[config.mk]
export PLATFORM = ihp-sg13g2
export DESIGN_NAME = lt24_pixel_sink
export DESIGN_NICKNAME = d
export VERILOG_FILES = /design/src/rtl/lt24_pixel_sink.sv
export SDC_FILE = /design/constraint.sdc
export NUM_CORES = 1
export LEC_CHECK = 0
export BUFFER_PORTS_ARGS = -buffer_cell sg13g2_buf_1
export CAP_MARGIN = 20
export CORE_UTILIZATION = 50
export DETAILED_ROUTE_END_ITERATION = 8
export PLACE_DENSITY = 0.72
export SLEW_MARGIN = 40
export SYNTH_ARGS = -nofsm -noshare
export SYNTH_HDL_FRONTEND = slang
export SYNTH_SLANG_ARGS = --single-unit
export TNS_END_PERCENT = 5
[constraint.sdc]
create_clock -name clock -period 2.5 [get_ports clock]
set_input_delay 0.125 -clock clock [delete_from_list [all_inputs] [get_ports clock]]
set_output_delay 0.125 -clock clock [all_outputs]
set_load 0.02 [all_outputs]
[src/rtl/lt24_pixel_sink.sv]
// lt24_pixel_sink: accepts pixel writes into a small FIFO and serialises them onto the LT24 8080 write bus.
// Defining LT24_SINK_STATS_EN adds a saturating dropCount of discarded out-of-range pixels.
module lt24_pixel_sink #(
  parameter int WIDTH = 240,
  parameter int HEIGHT = 320,
  parameter int WR_CYCLES = 2,
  parameter int FIFO_AW = 2
) (
  input  logic        clock,
  input  logic        globalRst_n,
  input  logic [7:0]  xAddr,
  input  logic [8:0]  yAddr,
  input  logic [15:0] pixelData,
  input  logic        pixelWrite,
  output logic        pixelReady,
  output logic        LT24Wr_n,
  output logic        LT24CS_n,
  output logic        LT24RS,
  output logic [15:0] LT24Data,
  output logic        busy
`ifdef LT24_SINK_STATS_EN
  , output logic [15:0] dropCount
`endif
);
  localparam int DEPTH = 2 ** FIFO_AW;
  localparam int PW = $clog2(2 * WR_CYCLES);
  localparam logic [PW-1:0] HALF = PW'(WR_CYCLES);
  localparam logic [PW-1:0] LAST = PW'(2 * WR_CYCLES - 1);
  localparam logic [15:0] WM1 = 16'(WIDTH - 1);
  localparam logic [15:0] HM1 = 16'(HEIGHT - 1);
  localparam logic [2:0] IDLE = 3'd0, CMD_COL = 3'd1, ARG_COL = 3'd2, CMD_PAGE = 3'd3,
                         ARG_PAGE = 3'd4, CMD_MEMWR = 3'd5, PIXEL = 3'd6;

  logic [32:0] mem [DEPTH];
  logic [FIFO_AW-1:0] wrPtr, rdPtr;
  logic [FIFO_AW:0] count;
  logic [2:0] state, nextState;
  logic [PW-1:0] phase;
  logic [1:0] argIdx;
  logic [7:0] curX, ex, hx, srcX;
  logic [8:0] curY, ey, hy, srcY;
  logic [15:0] curData, hd, argWord, busData;
  logic valid, push, pop, lastPhase, dispatch, outOfRange, sequential, enterPixel;

  assign {hx, hy, hd} = mem[rdPtr];
  assign pixelReady = count != (FIFO_AW + 1)'(DEPTH);
  assign push = pixelWrite && pixelReady;
  assign lastPhase = phase == LAST;
  assign dispatch = state == IDLE || (state == PIXEL && lastPhase);
  assign pop = dispatch && count != '0;
  assign outOfRange = {8'b0, hx} > WM1 || {7'b0, hy} > HM1;
  assign sequential = valid && hx == ex && hy == ey;
  // The expected address is advanced as a pixel enters PIXEL, so a chained pop compares against the post-pixel address
  assign enterPixel = (pop && !outOfRange && sequential) || (state == CMD_MEMWR && lastPhase);
  assign srcX = state == CMD_MEMWR ? curX : hx;
  assign srcY = state == CMD_MEMWR ? curY : hy;
  assign argWord = state == ARG_COL ? (argIdx[1] ? WM1 : {8'b0, curX}) : (argIdx[1] ? HM1 : {7'b0, curY});
  assign busData = state == CMD_COL ? 16'h002A : state == CMD_PAGE ? 16'h002B :
                   state == CMD_MEMWR ? 16'h002C : state == PIXEL ? curData :
                   {8'b0, argIdx[0] ? argWord[7:0] : argWord[15:8]};
  assign busy = count != '0 || state != IDLE || !LT24CS_n;

  always_comb begin
    nextState = state;
    if (pop)
      nextState = outOfRange ? IDLE : sequential ? PIXEL : CMD_COL;
    else if (state == PIXEL && lastPhase)
      nextState = IDLE;
    else if (state != IDLE && lastPhase)
      nextState = (state == ARG_COL || state == ARG_PAGE) && argIdx != 2'd3 ? state : state + 3'd1;
  end

  always_ff @(posedge clock)
    if (push) mem[wrPtr] <= {xAddr, yAddr, pixelData};

  // Bus pins are registered from the FSM, so they trail the state by one clock
  always_ff @(posedge clock or negedge globalRst_n)
    if (!globalRst_n) begin
      wrPtr <= '0;
      rdPtr <= '0;
      count <= '0;
      state <= IDLE;
      phase <= '0;
      argIdx <= '0;
      curX <= '0;
      curY <= '0;
      curData <= '0;
      valid <= 1'b0;
      ex <= '0;
      ey <= '0;
      LT24Wr_n <= 1'b1;
      LT24CS_n <= 1'b1;
      LT24RS <= 1'b1;
      LT24Data <= '0;
    end else begin
      wrPtr <= wrPtr + FIFO_AW'(push);
      rdPtr <= rdPtr + FIFO_AW'(pop);
      count <= count + (FIFO_AW + 1)'(push) - (FIFO_AW + 1)'(pop);
      state <= nextState;
      phase <= state == IDLE || lastPhase ? '0 : phase + 1'b1;
      argIdx <= lastPhase && (state == ARG_COL || state == ARG_PAGE) ? argIdx + 2'd1 : argIdx;
      if (pop) {curX, curY, curData} <= {hx, hy, hd};
      if (enterPixel) begin
        valid <= {8'b0, srcX} < WM1 || {7'b0, srcY} < HM1;
        ex <= {8'b0, srcX} < WM1 ? srcX + 8'd1 : 8'd0;
        ey <= {8'b0, srcX} < WM1 ? srcY : srcY + 9'd1;
      end
      LT24CS_n <= state == IDLE;
      LT24Wr_n <= state == IDLE || phase >= HALF;
      if (state != IDLE) begin
        LT24Data <= busData;
        LT24RS <= !(state == CMD_COL || state == CMD_PAGE || state == CMD_MEMWR);
      end
    end

`ifdef LT24_SINK_STATS_EN
  always_ff @(posedge clock or negedge globalRst_n)
    if (!globalRst_n) dropCount <= '0;
    else if (pop && outOfRange && dropCount != 16'hFFFF) dropCount <= dropCount + 16'd1;
`endif
endmodule

[ihp-sg13g2_excerpts/config.mk]
# Excerpt of ihp-sg13g2/config.mk
# The design's config.mk overrides what is set with ?=.
export DONT_USE_CELLS += \
sg13g2_lgcp_1 \
sg13g2_sighold \
sg13g2_slgcp_1 \
sg13g2_dfrbp_2
export MIN_ROUTING_LAYER    ?= Metal2
export MAX_ROUTING_LAYER    ?= Metal5
[ihp-sg13g2_excerpts/tech.lef]
# Excerpt of ihp-sg13g2/lef/sg13g2_tech.lef
LAYER Metal2
  TYPE ROUTING ;
  DIRECTION VERTICAL ;
  PITCH 0.48 ;
  WIDTH 0.20 ;
END Metal2
LAYER Metal3
  TYPE ROUTING ;
  DIRECTION HORIZONTAL ;
  PITCH 0.42 ;
  WIDTH 0.20 ;
END Metal3
LAYER Metal4
  TYPE ROUTING ;
  DIRECTION VERTICAL ;
  PITCH 0.48 ;
  WIDTH 0.20 ;
END Metal4
LAYER Metal5
  TYPE ROUTING ;
  DIRECTION HORIZONTAL ;
  PITCH 0.42 ;
  WIDTH 0.20 ;
END Metal5
# Excerpt of ihp-sg13g2/lef/sg13g2_stdcell.lef
SITE CoreSite
  CLASS CORE ;
  SIZE 0.48 BY 3.78 ;
END CoreSite
[ihp-sg13g2_excerpts/setRC.tcl]
# Excerpt of ihp-sg13g2/setRC.tcl
# Resistance in kohm and capacitance in pF, per um of wire. Final timing uses extracted values instead.
set_layer_rc -layer Metal2 -resistance 2.53519E-03 -capacitance 1.69121E-04
set_layer_rc -layer Metal3 -resistance 1.54329E-03 -capacitance 1.82832E-04
set_layer_rc -layer Metal4 -resistance 6.31424E-04 -capacitance 1.66454E-04
set_layer_rc -layer Metal5 -resistance 6.84051E-04 -capacitance 8.57431E-05
set_wire_rc -signal -resistance 2.07259E-03 -capacitance 1.73072E-04
set_wire_rc -clock -resistance 2.48603E-03 -capacitance 1.44812E-04
[ihp-sg13g2_excerpts/cells.lib]
/* Parts of the Liberty data used for synthesis and timing (excerpt, values as in the source). It
   holds, for a selection of cell families, the type with the most total area after synthesis. It
   also covers part of the worst setup path after layout. Delay tables are given for some arcs of
   that path. Everything else is left out. */
/* ihp-sg13g2/lib/sg13g2_stdcell_typ_1p20V_25C.lib */
library (sg13g2_stdcell_typ_1p20V_25C) {
  delay_model : table_lookup;
  capacitive_load_unit (1,pf);
  leakage_power_unit : "1pW";
  time_unit : "1ns";
  voltage_unit : "1V";
  input_threshold_pct_fall : 50;
  input_threshold_pct_rise : 50;
  nom_temperature : 25;
  nom_voltage : 1.2;
  output_threshold_pct_fall : 50;
  output_threshold_pct_rise : 50;
  slew_lower_threshold_pct_fall : 20;
  slew_lower_threshold_pct_rise : 20;
  slew_upper_threshold_pct_fall : 80;
  slew_upper_threshold_pct_rise : 80;
  operating_conditions (sg13g2_stdcell_typ_1p20V_25C) {
    process : 1;
    temperature : 25;
    voltage : 1.2;
  }
  lu_table_template (TIMING_DELAY_7x7ds1) {
    variable_1 : input_net_transition;
    variable_2 : total_output_net_capacitance;
  }
  cell (sg13g2_and2_1) {
    area : 9.072;
    pin (X) {
      direction : "output";
      function : "(A*B)";
      timing () {
        related_pin : "B";
        timing_sense : positive_unate;
        timing_type : combinational;
        cell_fall (TIMING_DELAY_7x7ds1) {
          index_1 ("0.0186, 0.0966, 0.174, 0.3294, 0.6408, 1.263, 2.5074");
          index_2 ("0.001, 0.0234, 0.039, 0.0648, 0.108, 0.18, 0.3");
          values ( \
            "0.0614448, 0.117965, 0.153018, 0.210706, 0.306659, 0.466508, 0.732921", \
            "0.0973659, 0.155017, 0.190214, 0.247848, 0.344, 0.503835, 0.770086", \
            "0.120862, 0.179861, 0.215178, 0.272913, 0.36892, 0.528953, 0.795142", \
            "0.154212, 0.216689, 0.252002, 0.309939, 0.406068, 0.566132, 0.832455", \
            "0.199945, 0.269128, 0.304506, 0.362277, 0.458214, 0.618285, 0.88465", \
            "0.256306, 0.336777, 0.373573, 0.431159, 0.526749, 0.68673, 0.952606", \
            "0.325908, 0.424188, 0.463893, 0.524454, 0.62005, 0.77953, 1.04597" \
          );
        }
      }
    }
    pin (A) {
      direction : "input";
      capacitance : 0.00254256;
    }
    pin (B) {
      direction : "input";
      capacitance : 0.00253612;
    }
  }
  cell (sg13g2_buf_1) {
    area : 7.2576;
    cell_leakage_power : 110.317;
    pin (X) {
      direction : "output";
      function : "A";
    }
    pin (A) {
      direction : "input";
      capacitance : 0.00226339;
    }
  }
  cell (sg13g2_dfrbpq_1) {
    area : 48.9888;
    cell_leakage_power : 510.516;
    pin (Q) {
      direction : "output";
      function : "IQ";
    }
    pin (CLK) {
      direction : "input";
      capacitance : 0.00276968;
    }
    pin (D) {
      direction : "input";
      capacitance : 0.00141962;
    }
    pin (RESET_B) {
      direction : "input";
      capacitance : 0.00508666;
    }
    ff (IQ,IQN) {
      clear : "RESET_B'";
      clocked_on : "CLK";
      next_state : "D";
    }
  }
  cell (sg13g2_mux2_1) {
    area : 18.144;
    cell_leakage_power : 246.339;
    pin (X) {
      direction : "output";
      function : "(!S*A0)+(S*A1)";
    }
    pin (A0) {
      direction : "input";
      capacitance : 0.00278055;
    }
    pin (A1) {
      direction : "input";
      capacitance : 0.00288461;
    }
    pin (S) {
      direction : "input";
      capacitance : 0.00505031;
    }
  }
  cell (sg13g2_o21ai_1) {
    area : 9.072;
    cell_leakage_power : 126.64;
    pin (Y) {
      direction : "output";
      function : "!((A1+A2)*B1)";
    }
    pin (A1) {
      direction : "input";
      capacitance : 0.00337155;
    }
    pin (A2) {
      direction : "input";
      capacitance : 0.0033406;
    }
    pin (B1) {
      direction : "input";
      capacitance : 0.00320963;
    }
  }
  cell (sg13g2_xnor2_1) {
    area : 14.5152;
    cell_leakage_power : 194.767;
    pin (Y) {
      direction : "output";
      function : "!(A^B)";
      timing () {
        related_pin : "B";
        timing_sense : non_unate;
        timing_type : combinational;
        cell_rise (TIMING_DELAY_7x7ds1) {
          index_1 ("0.0186, 0.0966, 0.174, 0.3294, 0.6408, 1.263, 2.5074");
          index_2 ("0.001, 0.0234, 0.039, 0.0648, 0.108, 0.18, 0.3");
          values ( \
            "0.04714, 0.18021, 0.270233, 0.418857, 0.667403, 1.08137, 1.77114", \
            "0.0754391, 0.216223, 0.306536, 0.455278, 0.70431, 1.11826, 1.80917", \
            "0.0931871, 0.250497, 0.341779, 0.490536, 0.739384, 1.15429, 1.84316", \
            "0.117208, 0.310498, 0.410206, 0.56315, 0.812356, 1.22616, 1.91621", \
            "0.149833, 0.402467, 0.524303, 0.697577, 0.959387, 1.37655, 2.06584", \
            "0.191337, 0.52849, 0.685582, 0.903255, 1.20989, 1.66133, 2.36013", \
            "0.243792, 0.692733, 0.905899, 1.19166, 1.58563, 2.13011, 2.91259" \
          );
        }
      }
    }
    pin (A) {
      direction : "input";
      capacitance : 0.00562179;
    }
    pin (B) {
      direction : "input";
      capacitance : 0.00508831;
    }
  }
}
* Use of the excerpt's cells after synthesis
Instances and area:
- dfrbpq_1 | number 216, area 10581.6 um2
- mux2_1 | number 194, area 3519.9 um2
- xnor2_1 | number 33, area 479.0 um2
- o21ai_1 | number 37, area 335.7 um2
- buf_1 | number 41, area 297.6 um2
- and2_1 | number 12, area 108.9 um2
- other types (26) | number 277, area 3646.3 um2
- all cells | number 810, area 18968.9 um2

* Slew, load and delay along the final worst setup path
Extracted parasitics: loads include the wires, and delays are computed at the effective capacitance, not at the whole load.
Launch: kind register to register, launch clock arrival 0.2954 ns
Arc by arc:
- dfrbpq_1 | timing arc CLK->Q, transitions rise->rise, wire delay to the input 0.0000 ns, input slew 0.0259 ns, fanout 4, load capacitance 0.0284 pF, arc delay 0.2388 ns, output arrival 0.5342 ns
- buf_4 | timing arc A->X, transitions rise->rise, wire delay to the input 0.0005 ns, input slew 0.1210 ns, fanout 8, load capacitance 0.0927 pF, arc delay 0.1952 ns, output arrival 0.7298 ns
- mux4_1 | timing arc S0->X, transitions rise->fall, wire delay to the input 0.0034 ns, input slew 0.1088 ns, fanout 5, load capacitance 0.0275 pF, arc delay 0.3294 ns, output arrival 1.0627 ns
- xnor2_1 | timing arc B->Y, transitions fall->rise, wire delay to the input 0.0005 ns, input slew 0.1107 ns, fanout 1, load capacitance 0.0074 pF, arc delay 0.1195 ns, output arrival 1.1828 ns
- nand4_1 | timing arc D->Y, transitions rise->fall, wire delay to the input 0.0001 ns, input slew 0.1023 ns, fanout 1, load capacitance 0.0187 pF, arc delay 0.2533 ns, output arrival 1.4362 ns
- nor4_2 | timing arc C->Y, transitions fall->rise, wire delay to the input 0.0006 ns, input slew 0.2339 ns, fanout 2, load capacitance 0.0070 pF, arc delay 0.1784 ns, output arrival 1.6152 ns
- nand3_1 | timing arc B->Y, transitions rise->fall, wire delay to the input 0.0000 ns, input slew 0.1424 ns, fanout 3, load capacitance 0.0199 pF, arc delay 0.2174 ns, output arrival 1.8326 ns
- and2_1 | timing arc B->X, transitions fall->fall, wire delay to the input 0.0003 ns, input slew 0.1989 ns, fanout 7, load capacitance 0.0402 pF, arc delay 0.2235 ns, output arrival 2.0564 ns
- buf_1 | timing arc A->X, transitions fall->fall, wire delay to the input 0.0001 ns, input slew 0.1306 ns, fanout 7, load capacitance 0.0444 pF, arc delay 0.1982 ns, output arrival 2.2547 ns
- mux2_1 | timing arc S->X, transitions fall->rise, wire delay to the input 0.0002 ns, input slew 0.1426 ns, fanout 1, load capacitance 0.0032 pF, arc delay 0.1680 ns, output arrival 2.4228 ns
End of the path: arrival time 2.4228 ns, required time 2.6807 ns, setup slack 0.2578 ns

==> summary.md <==
| Metric | Value |
|---|---|
| Clk pwr share | `17.9%` |
| CP peak stage delay | `330 ps` |
| Clk_skew | `12.3 ps` |
| Worst hold-check path type | `in2reg` |
| Setup CP Type | `reg2reg` |
| Max-cap violations | `0` |
| Synthesized area | `19000 um2` |
| Pre-CTS setup slack | `302 ps` |
| Rel. slew slack | `82.3%` |
| Post-synthesis register bit count | `216` |
| Final WS setup | `258 ps` |
| Total GRT Usage | `7.89%` |
| CTS tree | `built` |
| IO Port Bufs | `56` |
| Initial antenna violation count | `0` |
| Least-Margin Pin Slew | `443 ps` |
| Core area | `37500 um2` |
| Logic pwr share | `31.3%` |
| Vias per cell | `6.24` |
| Clock Pin Slew Worst Setup and Hold Paths | `30 ps` |
| Most common cell after layout, fill and taps aside | `dfrbpq_1` |
| Pins Over Slew Limit | `0` |
| Worst skew pair latency | `310 ps` |
| Total number of vias | `6523` |
| CP Capture Type | `flip-flop` |
| Hold_ws | `52.5 ps` |
| N_taps | `0` |
| Most frequent cells in the layout | `dfrbpq_1, mux2_1, tiehi` |
| DP HPWL | `24200 um` |
| Final period util | `89.7%` |
| Post-layout min period | `2240 ps` |
| Leak | `1.14 uW` |
| Die height | `230 um` |
| Final setup violation count | `0` |
| Vias in the first global route | `7013` |
| Reg-to-reg startpoint | `rdPtr[0]` |
| Drc violations | `0` |
| ANT cells | `0` |
| Post-synthesis average cell area | `23.4 um2` |
| Power per Cell Area | `705 nW/um2` |
| Startpoint types | `flip-flop` |
| Sequential cell area fraction in the yosys report | `55.8%` |
| Status | `completed` |
| P&R area growth vs syn | `14.1%` |
| # nets final | `1083` |
| WL/cell | `29.9 um` |
| DIE WIDTH | `230 um` |
| Total CTS buffers | `32` |
| Routed Wire Length | `31300 um` |
| CTS sink count | `216` |
| Min-delay src | `pixelData[12]` |
| Worst VDD drop | `6.19 mV` |
| H-tree depth | `2` |
| Starting Density | `50.6%` |
| CP required | `2680 ps` |
| Antenna Nets Post-Route | `0` |
| RSZ-0062 raised after global routing | `false` |
| First-pass GRT wire length | `48500 um` |
| Syn Inst Count | `810` |
| Net Switching | `3880 uW` |
| Die Area | `52800 um2` |
| Root Driver | `buf_8` |
| Fraction of layout instances using a drive strength above 1 | `4.02%` |
| Internal | `11400 uW` |
| Synth cell types | `32` |
| Crit path buf inv count | `2` |
| First-pass DRT Iterations | `5` |
| Worst-path cell chain | `buf_4 > mux4_1 > xnor2_1 > nand4_1 > nor4_2 > nand3_1 > and2_1 > buf_1 > mux2_1` |
| Setup Fix Bufs, Post-CTS | `0` |
| Max-fanout violation count | `0` |
| Io pins | `57` |
| Flop pwr share | `50.8%` |
| CP top delay family | `simple AND/OR/NAND/NOR gates` |
| Switching Fraction | `25.4%` |
| RePlAce Congestion | `0.474` |
| Pin count of the biggest net entering global routing | `9` |
| Yosys warnings | `1` |
| Row cnt | `51` |
| Worst EP arrival | `2420 ps` |
| Critical path fanouts, max | `8` |
| Final core utilization | `57.7%` |
| Crit path launch | `rdPtr[0]` |
| GRT overflow | `0` |
| CTS Hold Bufs | `0` |
| Maximum clock frequency | `446 MHz` |
| CTS max path bufs | `3` |
| # resized after CTS | `0` |
| Final hold vios | `0` |
| Setup tns final | `0 ps` |
| 1st-iter DRT viols | `313` |
| CP max stage cell | `mux4_1` |
==> logic make-up (layout without fill, tap and decap cells) <==
group,count (synthesis),in the layout,share of synthesized area (%)
AO/OA/AOI/OAI,90,90,4.79
XOR/XNOR,39,39,2.98
buffers and inverters,87,192,4.25
flip-flops,216,216,55.8
multiplexers,227,227,25.2
other,1,132,0.0383
AND/OR/NAND/NOR,150,150,6.97
==> final cells by class <==
cell class / count / area [um2]
clock buffers: 33 / 1390
fillers: 1849 / 15800
inverters: 23 / 125
multi-input cells: 506 / 7580
flip-flops and latches: 216 / 10600
tie cells: 132 / 958
repair buffers: 136 / 1010
==> worst register-to-register path: cells and delay by family, from the launching register on <==
kind	cells	stage delay (ps)
muxes	2	500
buffers and inverters	2	400
xor gates and xnor gates	1	120
and+or+nand+nor	4	870
DFF	1	240
==> cells in the mapped netlist, drive strengths merged <==
library cell	count	area, um2
nand2b	6	54.4
nand2	32	232
nand4	9	98.0
nand3b	4	50.8
or3	4	50.8
tiehi	1	7.26
and3	3	38.1
nor2b	2	18.1
a21o	5	63.5
inv	23	125
a221oi	8	116
and2	12	109
mux4	33	1260
xnor2	33	479
nor2	34	247
xor2	6	87.1
a22oi	17	184
and4	2	29.0
nand3	21	191
nor3	11	99.8
a21oi	23	209
o21ai	37	336
or2	8	72.6
nor4	2	32.7
dfrbpq	216	10600
mux2	194	3520
buf	64	680
==> power by group through the flow <==
stage	clock network, uW	registers [uW]	logic, uW
6_report	2730	7750	4780
5_1_grt	2880	7910	5190
4_1_cts	2760	7780	4780
3_5_place_dp	0	7810	4750
3_3_place_gp	0	7820	4670
2_1_floorplan	0	7480	3990
==> per-layer routing <==
metal	routed length, um	global-route usage, %	part of all wire (%)	vias to the layer above
Metal1	-	-	-	3450
Metal2	15100	17.7	48	2916
Metal3	15300	14.2	49	155
Metal4	861	0	2.8	2
Metal5	42	0	0.13	-
==> metrics by stage <==
stage | std cells | cell area, um2 | power, uW
floorplan | 941 | 19900 | 11500
global placement | 1013 | 20200 | 12500
detailed placement | 1013 | 20200 | 12600
CTS | 1046 | 21600 | 15300
global route | 1046 | 21600 | 16000
finish | 1046 | 21600 | 15300
==> path summary, 6_finish.rpt <==
path / to / slack [ps] / cells past startpoint
min in group asynchronous: curX[2] / 160 / 1
min reg2reg: phase[0] / 280 / 1
min: mem[1][12] / 50 / 2
max in group asynchronous: curData[9] / 1640 / 4
max: valid / 260 / 9
max reg2reg: valid / 260 / 9
==> registers in the layout (all words and copies together) (netlist names) <==
| name | flops |
|---|---|
| LT24CS_n | 1 |
| LT24Data | 16 |
| LT24RS | 1 |
| LT24Wr_n | 1 |
| argIdx | 2 |
| count | 3 |
| curData | 16 |
| curX | 8 |
| curY | 9 |
| ex | 8 |
| ey | 9 |
| mem | 132 |
| phase | 2 |
| rdPtr | 2 |
| state | 3 |
| valid | 1 |
| wrPtr | 2 |
No activity file was read; power rests on OpenSTA's default activity.
